**config.mk**
```make
export PLATFORM = ihp-sg13g2
export DESIGN_NAME = conv3x3_addtree_seq
export DESIGN_NICKNAME = d
export VERILOG_FILES = /design/src/rtl/conv3x3_addtree_seq_pkg.sv /design/src/rtl/cal_addtree_int8_x9.sv /design/src/rtl/conv3x3_addtree_seq.sv
export SDC_FILE = /design/constraint.sdc
export NUM_CORES = 1
export LEC_CHECK = 0
export BUFFER_PORTS_ARGS = -buffer_cell sg13g2_buf_2
export CAP_MARGIN = 20
export CORE_ASPECT_RATIO = 1.25
export CORE_MARGIN = 20
export CORE_UTILIZATION = 40
export DETAILED_ROUTE_END_ITERATION = 10
export HOLD_SLACK_MARGIN = 0.08
export PLACE_DENSITY_LB_ADDON = 0.08
export SLEW_MARGIN = 20
export SYNTH_ARGS = -nofsm -noshare
export SYNTH_HDL_FRONTEND = slang
export SYNTH_SLANG_ARGS = --single-unit
export TNS_END_PERCENT = 50
```
**constraint.sdc**
```tcl
create_clock -name clk -period 2.45 [get_ports clk]
set_input_delay 0.49 -clock clk [delete_from_list [all_inputs] [get_ports clk]]
set_output_delay 0.49 -clock clk [all_outputs]
set_load 0.1 [all_outputs]
```
**src/rtl/conv3x3_addtree_seq_pkg.sv**
```systemverilog
// Shared types and widths for the 3x3 streaming window-sum block.
// The RELU option (macro CONV3X3_RELU_EN) is resolved in the top module.
package conv3x3_addtree_seq_pkg;

    localparam int PIX_W = 8;
    localparam int SUM_W = 10;

    typedef enum logic [2:0] {
        ST_IDLE  = 3'd0,
        ST_FILL  = 3'd1,
        ST_RUN   = 3'd2,
        ST_DRAIN = 3'd3,
        ST_DONE  = 3'd4
    } state_t;

    function automatic logic signed [SUM_W-1:0] sext_pix(input logic signed [PIX_W-1:0] p);
        return {{(SUM_W-PIX_W){p[PIX_W-1]}}, p};
    endfunction

endpackage

```
**src/rtl/cal_addtree_int8_x9.sv**
```systemverilog
// Nine-input signed adder tree with ADDTREE_LAT register stages.
// Three 3-input partial sums, then a final 3-input add, then extra delay stages.
module cal_addtree_int8_x9
    import conv3x3_addtree_seq_pkg::*;
#(
    parameter int ADDTREE_LAT = 2
) (
    input  logic                    clk,
    input  logic                    rst_n,
    input  logic signed [PIX_W-1:0] din [9],
    output logic signed [SUM_W-1:0] sum_out
);

    logic signed [SUM_W-1:0] part_d [3];

    always_comb begin
        for (int k = 0; k < 3; k++) begin
            part_d[k] = sext_pix(din[3*k]) + sext_pix(din[3*k+1]) + sext_pix(din[3*k+2]);
        end
    end

    generate
        if (ADDTREE_LAT == 0) begin : g_comb
            assign sum_out = part_d[0] + part_d[1] + part_d[2];
        end else begin : g_pipe
            logic signed [SUM_W-1:0] part_p0_q [3];
            logic signed [SUM_W-1:0] total_d;

            // stage p0: partial sums registered
            always_ff @(posedge clk or negedge rst_n) begin
                if (!rst_n) begin
                    for (int k = 0; k < 3; k++) part_p0_q[k] <= '0;
                end else begin
                    part_p0_q <= part_d;
                end
            end

            assign total_d = part_p0_q[0] + part_p0_q[1] + part_p0_q[2];

            if (ADDTREE_LAT == 1) begin : g_out1
                assign sum_out = total_d;
            end else begin : g_outn
                logic signed [SUM_W-1:0] total_p_q [ADDTREE_LAT-1];

                // stages p1..: final sum and trailing delay registers
                always_ff @(posedge clk or negedge rst_n) begin
                    if (!rst_n) begin
                        for (int k = 0; k < ADDTREE_LAT-1; k++) total_p_q[k] <= '0;
                    end else begin
                        total_p_q[0] <= total_d;
                        for (int k = 1; k < ADDTREE_LAT-1; k++) total_p_q[k] <= total_p_q[k-1];
                    end
                end

                assign sum_out = total_p_q[ADDTREE_LAT-2];
            end
        end
    endgenerate

endmodule

```
**src/rtl/conv3x3_addtree_seq.sv**
```systemverilog
// Streaming 3x3 window-sum over a raster frame: line buffers, window regs, adder tree.
// Define CONV3X3_RELU_EN to clamp negative window sums to zero.
module conv3x3_addtree_seq
    import conv3x3_addtree_seq_pkg::*;
#(
    parameter int IMG_W       = 28,
    parameter int IMG_H       = 28,
    parameter int ADDTREE_LAT = 2
) (
    input  logic                    clk,
    input  logic                    rst_n,
    input  logic                    start,
    input  logic                    pix_valid,
    input  logic signed [PIX_W-1:0] pix_data,
    output logic                    pix_ready,
    output logic                    sum_valid,
    output logic signed [SUM_W-1:0] sum_data,
    output logic                    busy,
    output logic                    frame_done
);

    localparam int CW = $clog2(IMG_W);
    localparam int RW = $clog2(IMG_H);
    localparam logic [CW-1:0] COL_LAST = CW'(IMG_W - 1);
    localparam logic [RW-1:0] ROW_LAST = RW'(IMG_H - 1);
    localparam logic [CW-1:0] COL_TWO  = CW'(2);
    localparam logic [RW-1:0] ROW_TWO  = RW'(2);

    state_t                  state_q;
    logic                    pix_ready_q, busy_q, frame_done_q;
    logic [RW-1:0]           row_q, row_d;
    logic [CW-1:0]           col_q, col_d;
    logic                    accept, last_pix, win_done;
    logic signed [PIX_W-1:0] lb0_q [IMG_W];
    logic signed [PIX_W-1:0] lb0_d [IMG_W];
    logic signed [PIX_W-1:0] lb1_q [IMG_W];
    logic signed [PIX_W-1:0] lb1_d [IMG_W];
    logic signed [PIX_W-1:0] win_q [9];
    logic signed [PIX_W-1:0] win_d [9];
    logic [ADDTREE_LAT:0]    vld_q, vld_d;
    logic signed [SUM_W-1:0] tree_sum, sum_data_q, sum_data_d;
    logic                    sum_valid_q, sum_valid_d;

    function automatic logic signed [SUM_W-1:0] post_proc(input logic signed [SUM_W-1:0] s);
`ifdef CONV3X3_RELU_EN
        return s[SUM_W-1] ? '0 : s;
`else
        return s;
`endif
    endfunction

    assign accept   = pix_valid & pix_ready_q;
    assign last_pix = (row_q == ROW_LAST) && (col_q == COL_LAST);
    assign win_done = accept && (row_q >= ROW_TWO) && (col_q >= COL_TWO);

    always_comb begin
        row_d = row_q;
        col_d = col_q;
        if (state_q == ST_IDLE && start) begin
            row_d = '0;
            col_d = '0;
        end else if (accept) begin
            if (col_q == COL_LAST) begin
                col_d = '0;
                row_d = row_q + 1'b1;
            end else begin
                col_d = col_q + 1'b1;
            end
        end
    end

    // Window columns shift left; the new right column is {two rows up, one row up, current}.
    always_comb begin
        lb0_d = lb0_q;
        lb1_d = lb1_q;
        win_d = win_q;
        if (accept) begin
            lb0_d[0] = pix_data;
            lb1_d[0] = lb0_q[IMG_W-1];
            for (int i = 1; i < IMG_W; i++) begin
                lb0_d[i] = lb0_q[i-1];
                lb1_d[i] = lb1_q[i-1];
            end
            for (int r = 0; r < 3; r++) begin
                win_d[3*r]   = win_q[3*r+1];
                win_d[3*r+1] = win_q[3*r+2];
            end
            win_d[2] = lb1_q[IMG_W-1];
            win_d[5] = lb0_q[IMG_W-1];
            win_d[8] = pix_data;
        end
    end

    always_comb begin
        vld_d[0] = win_done;
        for (int i = 1; i <= ADDTREE_LAT; i++) vld_d[i] = vld_q[i-1];
        sum_valid_d = vld_q[ADDTREE_LAT];
        sum_data_d  = vld_q[ADDTREE_LAT] ? post_proc(tree_sum) : sum_data_q;
    end

    always_ff @(posedge clk) begin
        lb0_q <= lb0_d;
        lb1_q <= lb1_d;
    end

    always_ff @(posedge clk or negedge rst_n) begin
        if (!rst_n) begin
            row_q       <= '0;
            col_q       <= '0;
            vld_q       <= '0;
            sum_valid_q <= 1'b0;
            sum_data_q  <= '0;
            for (int k = 0; k < 9; k++) win_q[k] <= '0;
        end else begin
            row_q       <= row_d;
            col_q       <= col_d;
            vld_q       <= vld_d;
            sum_valid_q <= sum_valid_d;
            sum_data_q  <= sum_data_d;
            win_q       <= win_d;
        end
    end

    // DRAIN ends once the final sum has been presented and nothing remains in flight.
    always_ff @(posedge clk or negedge rst_n) begin
        if (!rst_n) begin
            state_q      <= ST_IDLE;
            pix_ready_q  <= 1'b0;
            busy_q       <= 1'b0;
            frame_done_q <= 1'b0;
        end else begin
            frame_done_q <= 1'b0;
            case (state_q)
                ST_IDLE: begin
                    if (start) begin
                        state_q     <= ST_FILL;
                        pix_ready_q <= 1'b1;
                        busy_q      <= 1'b1;
                    end
                end
                ST_FILL: begin
                    if (accept && last_pix) begin
                        state_q     <= ST_DRAIN;
                        pix_ready_q <= 1'b0;
                    end else if (accept && row_q == ROW_TWO && col_q == COL_TWO) begin
                        state_q <= ST_RUN;
                    end
                end
                ST_RUN: begin
                    if (accept && last_pix) begin
                        state_q     <= ST_DRAIN;
                        pix_ready_q <= 1'b0;
                    end
                end
                ST_DRAIN: begin
                    if (sum_valid_q && vld_q == '0) begin
                        state_q      <= ST_DONE;
                        frame_done_q <= 1'b1;
                    end
                end
                ST_DONE: begin
                    state_q <= ST_IDLE;
                    busy_q  <= 1'b0;
                end
                default: begin
                    state_q     <= ST_IDLE;
                    pix_ready_q <= 1'b0;
                    busy_q      <= 1'b0;
                end
            endcase
        end
    end

    cal_addtree_int8_x9 #(
        .ADDTREE_LAT(ADDTREE_LAT)
    ) u_addtree (
        .clk    (clk),
        .rst_n  (rst_n),
        .din    (win_q),
        .sum_out(tree_sum)
    );

    assign pix_ready  = pix_ready_q;
    assign sum_valid  = sum_valid_q;
    assign sum_data   = sum_data_q;
    assign busy       = busy_q;
    assign frame_done = frame_done_q;

endmodule

```
* Yosys cells after proc, flatten, opt, wreduce, memory -nomap -nowiden
Cells that the tools add are included.
Storage, ports and cells: register bits after elaboration 590, bits in latches 0, memory bits (writable) 0, ROM bits 0, bits of input ports 12, memories kept 0
Operators by class: add/sub/neg operators 10, multiply operators 0, div/mod/pow operators 0, order comparisons 2, eq/ne operators 13, shift-type cells 0, muxes and demuxes 18, bitwise operators 3, reductions and logical operators 19
Operator list (number):
- 9-bit by 8-bit adder with 10-bit output | 3
- 5-bit 2-to-1 mux | 6
- 8-bit by 8-bit adder with 9-bit output | 3
- 10-bit adder | 2
- 3-bit 2-to-1 mux | 5
- 3-bit one-hot mux with 4 select lines | 1
- 5-bit by 1-bit adder with 5-bit output (second input constant) | 2
- 5-bit by 2-bit == test with 1-bit output (second input constant) | 2
- 5-bit == test (second input constant) | 2
- 5-bit by 2-bit >= comparator with 1-bit output (second input constant) | 2
- 1-bit logical AND | 8
- 3-bit by 2-bit == test with 1-bit output (second input constant) | 2
- 3-bit zero test | 2
- 2-bit inequality test (second input constant) | 3
- 1-bit 2-to-1 mux | 4
- 2-bit AND reduction | 2
- 4-bit AND reduction | 1
- 2-bit nonzero test | 2
- 2-bit OR reduction | 2
- 3-bit by 1-bit == test with 1-bit output (second input constant) | 1
- 3-bit == test (second input constant) | 1
- 3-bit inequality test (second input constant) | 1
- 1-bit one-hot mux with 3 select lines | 1
- 3-bit AND reduction | 1
- other kinds (5) | 6

* Longest topological paths before layout
Gate-level depths: netlist (run 1).
depth after elaboration 6, gate-level depth with buffers 17

* Hierarchy
Synthesis (run 1) repeated with hierarchy kept, for this count alone.
Unflattened totals: cell total of the unflattened synthesis 1765, area total of the unflattened synthesis 45169.3 um^2
Modules (own cells, without submodules):
- conv3x3_addtree_seq | instances 1, cells an instance 1221, area each 37873.8 um^2, sequential area each 26943.8 um^2
- cal_addtree_int8_x9 | instances 1, cells an instance 544, area each 7295.5 um^2, sequential area each 1959.6 um^2

* Worst setup path after synthesis (run 1)
No wires, ideal clock.
kind register -> register, from reg pix_ready_q, in the netlist pix_ready, to reg state_q[1], library setup time 120 ps, arrival 1858 ps, required time 2330 ps, path slack 472 ps, stages on the path, launching flop included 15, buffers on the path 4, cell sequence dfrbpq_1 -> and2_1 -> buf_1 -> nand3_1 -> buf_1 -> nor2_1 -> and4_1 -> buf_1 -> nand4_1 -> buf_1 -> a21oi_1 -> nor2_1 -> nor2b_1 -> xnor2_1 -> nor2_1
On the way: longest elaborated chain between the ends 5
RTL lines:
- from (decl) | RTL line conv3x3_addtree_seq.sv:30 | logic pix_ready_q, busy_q, frame_done_q;
- from (signal assigned) | RTL line conv3x3_addtree_seq.sv:128 | pix_ready_q <= 1'b0;
- from (signal assigned) | RTL line conv3x3_addtree_seq.sv:137 | pix_ready_q <= 1'b1;
- from (signal assigned) | RTL line conv3x3_addtree_seq.sv:144 | pix_ready_q <= 1'b0;
- 1-bit AND * | RTL line conv3x3_addtree_seq.sv:52 | assign accept = pix_valid & pix_ready_q;
- 1-bit logical AND (2 in a row) | RTL line conv3x3_addtree_seq.sv:145 | end else if (accept && row_q == ROW_TWO && col_q == COL_TWO) begin
- 3-bit inequality test (no line)
- 4-bit AND reduction (no line)
- to (signal assigned) | RTL line conv3x3_addtree_seq.sv:143 | state_q <= ST_DRAIN;
- to (signal assigned) | RTL line conv3x3_addtree_seq.sv:146 | state_q <= ST_RUN;
- to (signal assigned) | RTL line conv3x3_addtree_seq.sv:151 | state_q <= ST_DRAIN;
- to (decl) | RTL line conv3x3_addtree_seq.sv:29 | state_t state_q;
Every way passes the cells marked *; elsewhere a longest branch is shown, timed or not. A chain may end at the register's enable or synchronous reset.

* Final worst setup path (run 1)
from reg u_addtree.g_pipe.part_p0_q[21] (netlist name), to reg u_addtree.g_pipe.g_outn.total_p_q (netlist bit u_addtree.sum_out[8])
On the way: longest elaborated chain between the ends 2
RTL lines:
- from (decl) | RTL line cal_addtree_int8_x9.sv:26 | logic signed [SUM_W-1:0] part_p0_q [3];
- from (signal assigned) | RTL line cal_addtree_int8_x9.sv:34 | part_p0_q <= part_d;
- 10-bit adder (2 in a row) | RTL line cal_addtree_int8_x9.sv:38 | assign total_d = part_p0_q[0] + part_p0_q[1] + part_p0_q[2];
- via u_addtree.g_pipe.total_d[8] | RTL line cal_addtree_int8_x9.sv:27 | logic signed [SUM_W-1:0] total_d;
- to (decl) | RTL line cal_addtree_int8_x9.sv:43 | logic signed [SUM_W-1:0] total_p_q [ADDTREE_LAT-1];
The timed path passes the listed nets, and every way through them passes these cells.

==> results of run 1 <==
cell families after synthesis:
kind of cell	count (synthesis)	share of synthesized area, %
flops	590	62.2
buf+inv	209	3.97
compound gates	193	4.23
simple gates	291	5.54
other cells	1	0.0156
mux	517	20.2
xor+xnor	121	3.78
sequential cells by signal, indices dropped and copies added, names as in the netlist:
name,flops
lb0_q,224
lb1_q,224
win_q,72
u_addtree.g_pipe.part_p0_q,30
sum_data,10
u_addtree.sum_out,10
col_q,5
row_q,5
state_q,3
vld_q,3
busy,1
frame_done,1
pix_ready,1
sum_valid,1
where the power goes:
group / total, mW / switching (mW) / internal [mW]
logic: 3.47 / 1.57 / 1.91
registers: 17.1 / 0.900 / 16.2
clock network: 8.56 / 2.81 / 5.75
total: 29.1 / 5.28 / 23.8
cell type report:
class                      instances  area [um2]  share of cell area, %
clock inverter                     1        7.26                 0.0135
clock buffer                      97        4400                   8.19
sequential                       590       28900                   53.8
timing repair buffer             171        1310                   2.43
tie                              448        3250                   6.05
inverter                          30         165                  0.307
multi-input combinational       1122       15700                   29.2
metal layers:
layer	part of all wire, %	up-vias	track usage [%]
Metal2	55	5928	12.4
Metal1	-	7749	-
Metal4	0.95	0	0.0403
Metal3	44	98	8.32
Metal5	0	-	0
stage by stage:
| stage | hold WS [ns] | cells | utilization [%] | cell area [um2] | setup slack, ns |
|---|---|---|---|---|---|
| after detailed placement | 0.197 | 2357 | 42.8 | 49300 | 0.251 |
| after global placement | 0.194 | 2357 | 42.8 | 49300 | 0.309 |
| final | 0.202 | 2459 | 46.7 | 53700 | 0.287 |
| after CTS | 0.204 | 2455 | 46.7 | 53700 | 0.230 |
| after global routing | 0.215 | 2459 | 46.7 | 53700 | 0.0588 |
| after floorplan | 0.191 | 2369 | - | 49700 | 0.472 |
final timing paths:
check,start,slack [ns],cells after the start,to
max reg2reg,u_addtree.g_pipe.part_p0_q[21]$_DFF_PN0_,0.29,12,u_addtree.sum_out[8]$_DFF_PN0_
min reg2reg,vld_q[1]$_DFF_PN0_,0.20,0,vld_q[2]$_DFF_PN0_
min,vld_q[1]$_DFF_PN0_,0.20,0,vld_q[2]$_DFF_PN0_
min in group asynchronous,rst_n,0.41,1,u_addtree.g_pipe.part_p0_q[28]$_DFF_PN0_
max in group asynchronous,rst_n,1.36,4,win_q[2]$_DFFE_PN0P_
max,u_addtree.g_pipe.part_p0_q[21]$_DFF_PN0_,0.29,12,u_addtree.sum_out[8]$_DFF_PN0_
synthesized netlist by cell type, drive strengths merged:
master,number
or4,2
nand3,24
nand2b,12
nor3,16
xor2,16
a221oi,12
nor2,58
or3,6
nor4,19
a21oi,47
nand3b,3
xnor2,105
mux2,517
nor2b,11
inv,30
nand4,8
nand2,69
or2,18
and4,3
tiehi,1
dfrbpq,590
and2,35
o21ai,90
a22oi,17
a21o,27
buf,179
and3,7
repair_timing:
| item | 4_1_cts | 5_1_grt |
|---|---|---|
| gates resized for setup | 0 | 0 |
| setup buffers | 0 | 4 |
| setup endpoints to repair | 0 | 2 |
==> impl_metrics.env, run 1 <==
export IMPL_hold_class="reg2reg"
export IMPL_ys_seq_area_share_pct=62.2
export IMPL_arrival_ns=2.37
export IMPL_cts_buffer_depth=3
export IMPL_vias_per_cell=5.60
export IMPL_yosys_area_top_type="dfrbpq_1"
export IMPL_synth_top_cell_area_share_pct=62.2
export IMPL_grt_pass1_wl_um=91900
export IMPL_gr_total_overflow=0
export IMPL_die_w_um=345
export IMPL_cp_top_family="simple AND/OR/NAND/NOR gates"
export IMPL_die_h_um=421
export IMPL_finalWorstPathRequiredPeriod_ns=2.16
export IMPL_grt_max_degree=17
export IMPL_worstSkewPairLatency_ns=0.33
export IMPL_dieArea_um2=145000
export IMPL_relSlewSlack_pct=83.0
export IMPL_ios=26
export IMPL_synth_area_um2=46400
export IMPL_firstDrtPassIters=6
export IMPL_wl_per_cell_um=22.5
export IMPL_fmax_mhz=462
export IMPL_taps=0
export IMPL_max_stage_delay_ns=0.28
export IMPL_vias=13775
export IMPL_clock_sinks=590
export IMPL_cp_cell_sequence="buf_1 > nor4_1 > nor4_1 > nand3_1 > a221oi_1 > or4_1 > a221oi_1 > o21ai_1 > nor3_1 > mux2_1 > nand4_1 > xnor2_1"
export IMPL_rsz0062_at_grt="no"
export IMPL_routed_wirelength_um=55200
export IMPL_final_common_cell="dfrbpq_1"
export IMPL_clk_pin_slew_ns=0.02
export IMPL_syn_inst=1922
export IMPL_htreeDepth=4
export IMPL_drv_fanout=1
export IMPL_power_mw=29.1
export IMPL_synth_distinct_cells=38
export IMPL_fin_crit_sh_pct=88.3
export IMPL_avgSynthCellArea_um2=24.2
export IMPL_filler_cell_count=6315
export IMPL_holdBufCountCts=0
export IMPL_yosysWarnings=1
export IMPL_critPathBufInv=1
export IMPL_metal2Wirelength_um=30600
export IMPL_pwr_density_cell_nw_per_um2=542
export IMPL_maxCapViolations=0
export IMPL_antenna_cells=0
export IMPL_antenna_found_initial=0
export IMPL_portBuffers=25
export IMPL_status="finished with violations"
export IMPL_worst_setup_path_start_kind="flip-flop"
export IMPL_drc=0
export IMPL_endpoint_kind="flip-flop"
export IMPL_worstPathRequired_ns=2.66
export IMPL_cts_tree="built"
export IMPL_start_util_pct=40.4
export IMPL_row_count=100
export IMPL_drt_iter0_drc=469
export IMPL_wl_metal3_um=24100
export IMPL_numCtsBuffers=91
export IMPL_p_leak_nw=4200
export IMPL_finalHoldViolCount=0
export IMPL_root_buffer="buf_16"
export IMPL_path_class="reg2reg"
export IMPL_areaGrowthSynthToFinish_pct=15.7
export IMPL_nNetsFinal=2466
export IMPL_postRouteAntennaNets=0
export IMPL_core_area_um2=115000
export IMPL_setup_viol=0
export IMPL_grt_pass1_vias=15066
export IMPL_final_cell_mix="590 x dfrbpq_1, 515 x mux2_1, 448 x tiehi, 138 x buf_1, 105 x xnor2_1"
export IMPL_slew_viol_final=0
export IMPL_dp_hpwl_um=39300
export IMPL_final_setup_tns_ns=0
export IMPL_wl_metal4_um=527
export IMPL_finClkSkew_ns=0.00795
export IMPL_worstMarginPinSlew_ns=0.427
export IMPL_grt_total_usage_pct=5.10
export IMPL_drive_gt1_share_pct=5.82
export IMPL_irDropWorstVdd_mv=6.44
export IMPL_yosys_register_bits=590
export IMPL_yosys_top_cells_area="dfrbpq_1 62%, mux2_1 20%, xnor2_1 3.3%, buf_1 2.2%, o21ai_1 1.8%"
export IMPL_critPathMaxFanout=6
export IMPL_slowest_stage="nand3_1"
export IMPL_gp_congestion=0.461
export IMPL_violations="fanout limit"
(Power assumes the default switching activity.)
==> inputs of run 2 (changes only) <==
==> constraint.sdc (replaced) <==
create_clock -name clk -period 2.45 [get_ports clk]
set_input_delay 0.245 -clock clk [delete_from_list [all_inputs] [get_ports clk]]
set_output_delay 0.245 -clock clk [all_outputs]
set_load 0.1 [all_outputs]
==> run 2 against run 1 <==
Compared with the run above:
- the run still ends with fanout limit unresolved
- count of clock-buffer cells in the layout stayed put
- non-clock buffer count rose by 7
- flip-flop and latch count stayed put
- combinational power rose by 1%
- sequential power about the same
- critical path type unchanged
- largest cell class unchanged
==> impl_metrics.env, run 2 (synthesis gave the netlist of run 1 again) <==
export IMPL_worst_setup_path_start_kind="flip-flop"
export IMPL_final_setup_tns_ns=0
export IMPL_htreeDepth=4
export IMPL_post_dp_cell_area_um2=49400
export IMPL_taps=0
export IMPL_finalWorstPathRequiredPeriod_ns=2.20
export IMPL_switching_share_pct=18.2
export IMPL_finalHoldViolCount=0
export IMPL_clk_pin_slew_ns=0.02
export IMPL_p_seq_share_pct=58.6
export IMPL_numCtsBuffers=91
export IMPL_die_h_um=421
export IMPL_pwr_density_cell_nw_per_um2=541
export IMPL_path_class="reg2reg"
export IMPL_ios=26
export IMPL_critPathMaxFanout=7
export IMPL_nNetsFinal=2473
export IMPL_finClkSkew_ns=0.00734
export IMPL_dp_hpwl_um=39500
export IMPL_power_mw=29.2
export IMPL_worstSkewPairLatency_ns=0.34
export IMPL_vias_per_cell=5.68
export IMPL_p_clk_share_pct=29.4
export IMPL_p_int_mw=23.9
export IMPL_vias=14018
export IMPL_grt_pass1_vias=15272
export IMPL_drc=0
export IMPL_gr_total_overflow=0
export IMPL_violations="fanout limit"
export IMPL_fmax_mhz=455
export IMPL_gp_congestion=0.458
export IMPL_cts_buffer_depth=3
export IMPL_slew_viol_final=0
export IMPL_antenna_found_initial=0
export IMPL_p_leak_nw=4190
export IMPL_cts_resized=0
export IMPL_die_w_um=345
export IMPL_reg_top3="lb0_q x224, lb1_q x224, win_q x72"
export IMPL_setup_viol=0
export IMPL_critPathBufInv=0
export IMPL_areaGrowthSynthToFinish_pct=16.0
export IMPL_fin_crit_sh_pct=89.7
export IMPL_status="finished with violations"
export IMPL_max_stage_delay_ns=0.26
export IMPL_postRouteAntennaNets=0
export IMPL_firstDrtPassIters=5
export IMPL_drt_iter0_drc=448
export IMPL_clock_sinks=590
export IMPL_switchingPower_mw=5.30
export IMPL_cp_cell_sequence="xor2_1 > xnor2_1 > a21oi_1 > o21ai_1 > a21oi_2 > o21ai_1 > nand3_1 > a22oi_1 > o21ai_1 > or3_1 > nand4_1"
export IMPL_grt_pass1_wl_um=93200
export IMPL_relSlewSlack_pct=84.8
export IMPL_final_area_um2=53900
export IMPL_crit_top_cell="o21ai_1"
export IMPL_cts_tree="built"
export IMPL_dieArea_um2=145000
export IMPL_wl_per_cell_um=22.6
export IMPL_worstMarginPinSlew_ns=0.381
export IMPL_grt_max_degree=17
export IMPL_hold_ws_ns=0.119
export IMPL_final_cell_mix="590 x dfrbpq_1, 515 x mux2_1, 448 x tiehi, 123 x buf_1, 105 x xnor2_1"
export IMPL_slowest_stage="o21ai_1"
export IMPL_rsz0062_at_grt="no"
export IMPL_antenna_cells=0
export IMPL_grt_total_usage_pct=5.17
export IMPL_cp_top_family="compound AO/OA/AOI/OAI gates"
export IMPL_power_share_combinational_pct=12.0
export IMPL_row_count=100
export IMPL_root_buffer="buf_16"
export IMPL_drive_gt1_share_pct=6.53
export IMPL_worstPathRequired_ns=2.66
export IMPL_portBuffers=25
export IMPL_irDropWorstVdd_mv=5.32
export IMPL_core_area_um2=115000
export IMPL_hold_class="in2reg"
export IMPL_final_common_cell="dfrbpq_1"
export IMPL_arrival_ns=2.41
export IMPL_drv_fanout=1
export IMPL_routed_wirelength_um=55600
export IMPL_endpoint_kind="flip-flop"
export IMPL_start_util_pct=40.4
export IMPL_maxCapViolations=0
run 2: worst paths after layout:
path                                       start                                       end  slack [ns]  cells after the start
max                        win_q[58]$_DFFE_PN0P_  u_addtree.g_pipe.part_p0_q[28]$_DFF_PN0_        0.25                     11
min                                  pix_data[1]                      win_q[1]$_DFFE_PN0P_        0.12                      3
max reg2reg                win_q[58]$_DFFE_PN0P_  u_addtree.g_pipe.part_p0_q[28]$_DFF_PN0_        0.25                     11
min reg2reg                   vld_q[1]$_DFF_PN0_                        vld_q[2]$_DFF_PN0_        0.20                      0
max in group asynchronous                  rst_n                     win_q[43]$_DFFE_PN0P_        1.22                      5
min in group asynchronous                  rst_n                     pix_ready$_DFFE_PN0P_        0.51                      2
run 2: repair_timing:
action,4_1_cts,5_1_grt
endpoints found under the hold margin,6,4
setup endpoints to repair,0,2
hold buffers,3,1
setup buffers,0,2
run 2: layer usage:
metal   GRT usage, %  wire, um  vias to the layer above
Metal5             0         0                        -
Metal4        0.0605       633                        0
Metal3          8.51     24300                      135
Metal2          12.5     30700                     6125
Metal1             -         -                     7758
run 2: power by group through the flow:
stage / Sequential, mW / Combinational (mW) / Clock, mW
2_1_floorplan: 17.0 / 3.05 / 0
6_report: 17.1 / 3.51 / 8.56
3_5_place_dp: 17.3 / 3.52 / 0
4_1_cts: 17.2 / 3.55 / 8.77
5_1_grt: 17.3 / 3.88 / 9.08
3_3_place_gp: 17.2 / 3.47 / 0
run 2: worst register-to-register path, stage delays in order (launching register included):
cell and delay (ns):
dfrbpq_1 0.23, xor2_1 0.15, xnor2_1 0.18, a21oi_1 0.12, o21ai_1 0.19, a21oi_2 0.14
o21ai_1 0.26, nand3_1 0.23, a22oi_1 0.15, o21ai_1 0.21, or3_1 0.19, nand4_1 0.04
run 2: per-stage QoR:
stage                     std cells  util, %  setup slack, ns
after global placement         2362     42.9            0.305
after global routing           2466     46.8           0.0127
final                          2466     46.8            0.252
after floorplan                2369        -            0.472
after detailed placement       2362     42.9            0.237
after CTS                      2463     46.8            0.221
run 2: area by class of cell:
cell class              instances  area (um2)
multi-input cells            1122       15700
clock buffers                  97        4400
repair buffers                178        1480
fillers                      6325       61100
clock inverters                 1        7.26
flip-flops and latches        590       28900
inverters                      30         165
tie cells                     448        3250
==> inputs of run 3 (changes only) <==
--- a/config.mk
+++ b/config.mk
@@ -9,7 +9,7 @@
 export CAP_MARGIN = 20
 export CORE_ASPECT_RATIO = 1.25
 export CORE_MARGIN = 20
-export CORE_UTILIZATION = 40
+export CORE_UTILIZATION = 60
 export DETAILED_ROUTE_END_ITERATION = 10
 export HOLD_SLACK_MARGIN = 0.08
 export PLACE_DENSITY_LB_ADDON = 0.08
==> run 3 against run 2 <==
Compared with the run above:
- the flow still finishes with violations (fanout limit)
- worst hold slack better by 0.011 ns
- total power down 0.21%
- design area down 0.35%
- sequential power about the same
- combinational power about the same
- critical endpoint is now u_addtree.sum_out[8]$_DFF_PN0_
- highest routed layer unchanged
- wire length down 2.3%
- critical path depth up 1
- clock skew down 0.00056 ns
- non-clock buffer count down 13
==> impl_metrics.env, run 3 (synthesis gave the netlist of run 1 again) <==
export IMPL_numCtsBuffers=91
export IMPL_status="finished with violations"
export IMPL_row_count=81
export IMPL_slowest_stage="a221oi_1"
export IMPL_portBuffers=25
export IMPL_nNetsFinal=2460
export IMPL_taps=0
export IMPL_drt_iter0_drc=474
export IMPL_place_ws_ns=0.245
export IMPL_clock_sinks=590
export IMPL_antenna_cells=0
export IMPL_drive_gt1_share_pct=5.95
export IMPL_critPathBufInv=1
export IMPL_cts_buffer_depth=3
export IMPL_relSlewSlack_pct=78.6
export IMPL_reg_top3="lb0_q x224, lb1_q x224, win_q x72"
export IMPL_rsz0062_at_grt="no"
export IMPL_post_cts_setup_buffers=0
export IMPL_firstDrtPassIters=5
export IMPL_violations="fanout limit"
export IMPL_final_cell_mix="590 x dfrbpq_1, 515 x mux2_1, 448 x tiehi, 129 x buf_1, 105 x xnor2_1"
export IMPL_postRouteAntennaNets=0
export IMPL_die_h_um=351
export IMPL_post_dp_cell_area_um2=49300
export IMPL_cp_top_family="simple AND/OR/NAND/NOR gates"
export IMPL_filler_cell_count=3102
export IMPL_wl_per_cell_um=22.2
export IMPL_drc=0
export IMPL_fin_crit_sh_pct=90.7
export IMPL_holdBufCountCts=0
export IMPL_grt_pass1_wl_um=90700
export IMPL_ios=26
export IMPL_setup_viol=0
export IMPL_grt_pass1_vias=14839
export IMPL_clk_pin_slew_ns=0.02
export IMPL_core_area_um2=76100
export IMPL_slew_viol_final=0
export IMPL_path_class="reg2reg"
export IMPL_htreeDepth=4
export IMPL_cts_resized=0
export IMPL_critPathMaxFanout=6
export IMPL_die_w_um=289
export IMPL_dieArea_um2=101000
export IMPL_cp_cell_sequence="buf_1 > nor4_1 > nor4_1 > nand3_1 > a221oi_1 > or4_1 > a221oi_1 > o21ai_1 > nor3_1 > mux2_1 > nand4_1 > xnor2_1"
export IMPL_hold_class="in2reg"
export IMPL_areaGrowthSynthToFinish_pct=15.6
export IMPL_grt_max_degree=17
export IMPL_root_buffer="buf_16"
export IMPL_gp_congestion=0.488
export IMPL_dp_hpwl_um=39100
export IMPL_vias=14095
export IMPL_pwr_density_cell_nw_per_um2=542
export IMPL_arrival_ns=2.41
export IMPL_final_common_cell="dfrbpq_1"
export IMPL_worstMarginPinSlew_ns=0.536
export IMPL_vias_per_cell=5.75
export IMPL_finalWorstPathRequiredPeriod_ns=2.22
export IMPL_antenna_found_initial=0
export IMPL_grt_total_usage_pct=7.10
export IMPL_finalHoldViolCount=0
export IMPL_start_util_pct=61.0
export IMPL_finClkSkew_ns=0.00678
export IMPL_worstSkewPairLatency_ns=0.32
export IMPL_gr_total_overflow=0
export IMPL_irDropWorstVdd_mv=11.7
export IMPL_stdcell_count=2453
export IMPL_worstPathRequired_ns=2.64
export IMPL_dp_cells=2354
export IMPL_drv_fanout=1
export IMPL_max_stage_delay_ns=0.27
export IMPL_power_mw=29.1
export IMPL_p_leak_nw=1810
export IMPL_fmax_mhz=450
export IMPL_cts_tree="built"
export IMPL_final_setup_tns_ns=0
export IMPL_endpoint_kind="flip-flop"
export IMPL_maxCapViolations=0
export IMPL_finalWorstSetupSlack_ns=0.228
export IMPL_worst_setup_path_start_kind="flip-flop"
export IMPL_final_area_um2=53700
export IMPL_routed_wirelength_um=54300
## run 3: cell count changes in the layout (fill, tap and decap cells not counted)
cell	delta
buf_1	+6
buf_2	-11
buf_4	-3
buf_8	-1
dlygate4sd3_1	-4
## run 3: final timing paths
check	depth (start not counted)	to	slack [ns]	start
max in group asynchronous	4	win_q[1]$_DFFE_PN0P_	1.55	rst_n
min	2	win_q[6]$_DFFE_PN0P_	0.13	pix_data[6]
max reg2reg	12	u_addtree.sum_out[8]$_DFF_PN0_	0.23	u_addtree.g_pipe.part_p0_q[21]$_DFF_PN0_
max	12	u_addtree.sum_out[8]$_DFF_PN0_	0.23	u_addtree.g_pipe.part_p0_q[21]$_DFF_PN0_
min reg2reg	0	vld_q[2]$_DFF_PN0_	0.20	vld_q[1]$_DFF_PN0_
min in group asynchronous	2	u_addtree.g_pipe.part_p0_q[18]$_DFF_PN0_	0.31	rst_n
## run 3: layout make-up
class | count | area, um2 | share of cell area [%]
flip-flops and latches | 590 | 28900 | 53.8
clock inverters | 1 | 7.26 | 0.0135
repair buffers | 165 | 1290 | 2.40
multi-input cells | 1122 | 15700 | 29.2
inverters | 30 | 165 | 0.307
clock buffers | 97 | 4400 | 8.19
tie cells | 448 | 3250 | 6.06
## run 3: power by group
group / switching (mW) / internal (mW)
clock: 2.74 / 5.74
sequential: 0.907 / 16.2
combinational: 1.61 / 1.91
## run 3: metal layers
layer | share of wire, % | wire length, um | track usage [%]
Metal3 | 41 | 22000 | 10.5
Metal5 | 0 | 0 | 0
Metal4 | 1.4 | 770 | 0
Metal2 | 58 | 31500 | 18.8
## run 3: metrics by stage
step | hold slack (ns) | utilization, %
final | 0.130 | 70.5
after global routing | 0.0821 | 70.5
after CTS | 0.0825 | 70.5
after detailed placement | 0.198 | 64.7
after global placement | 0.193 | 64.7
after floorplan | 0.191 | -
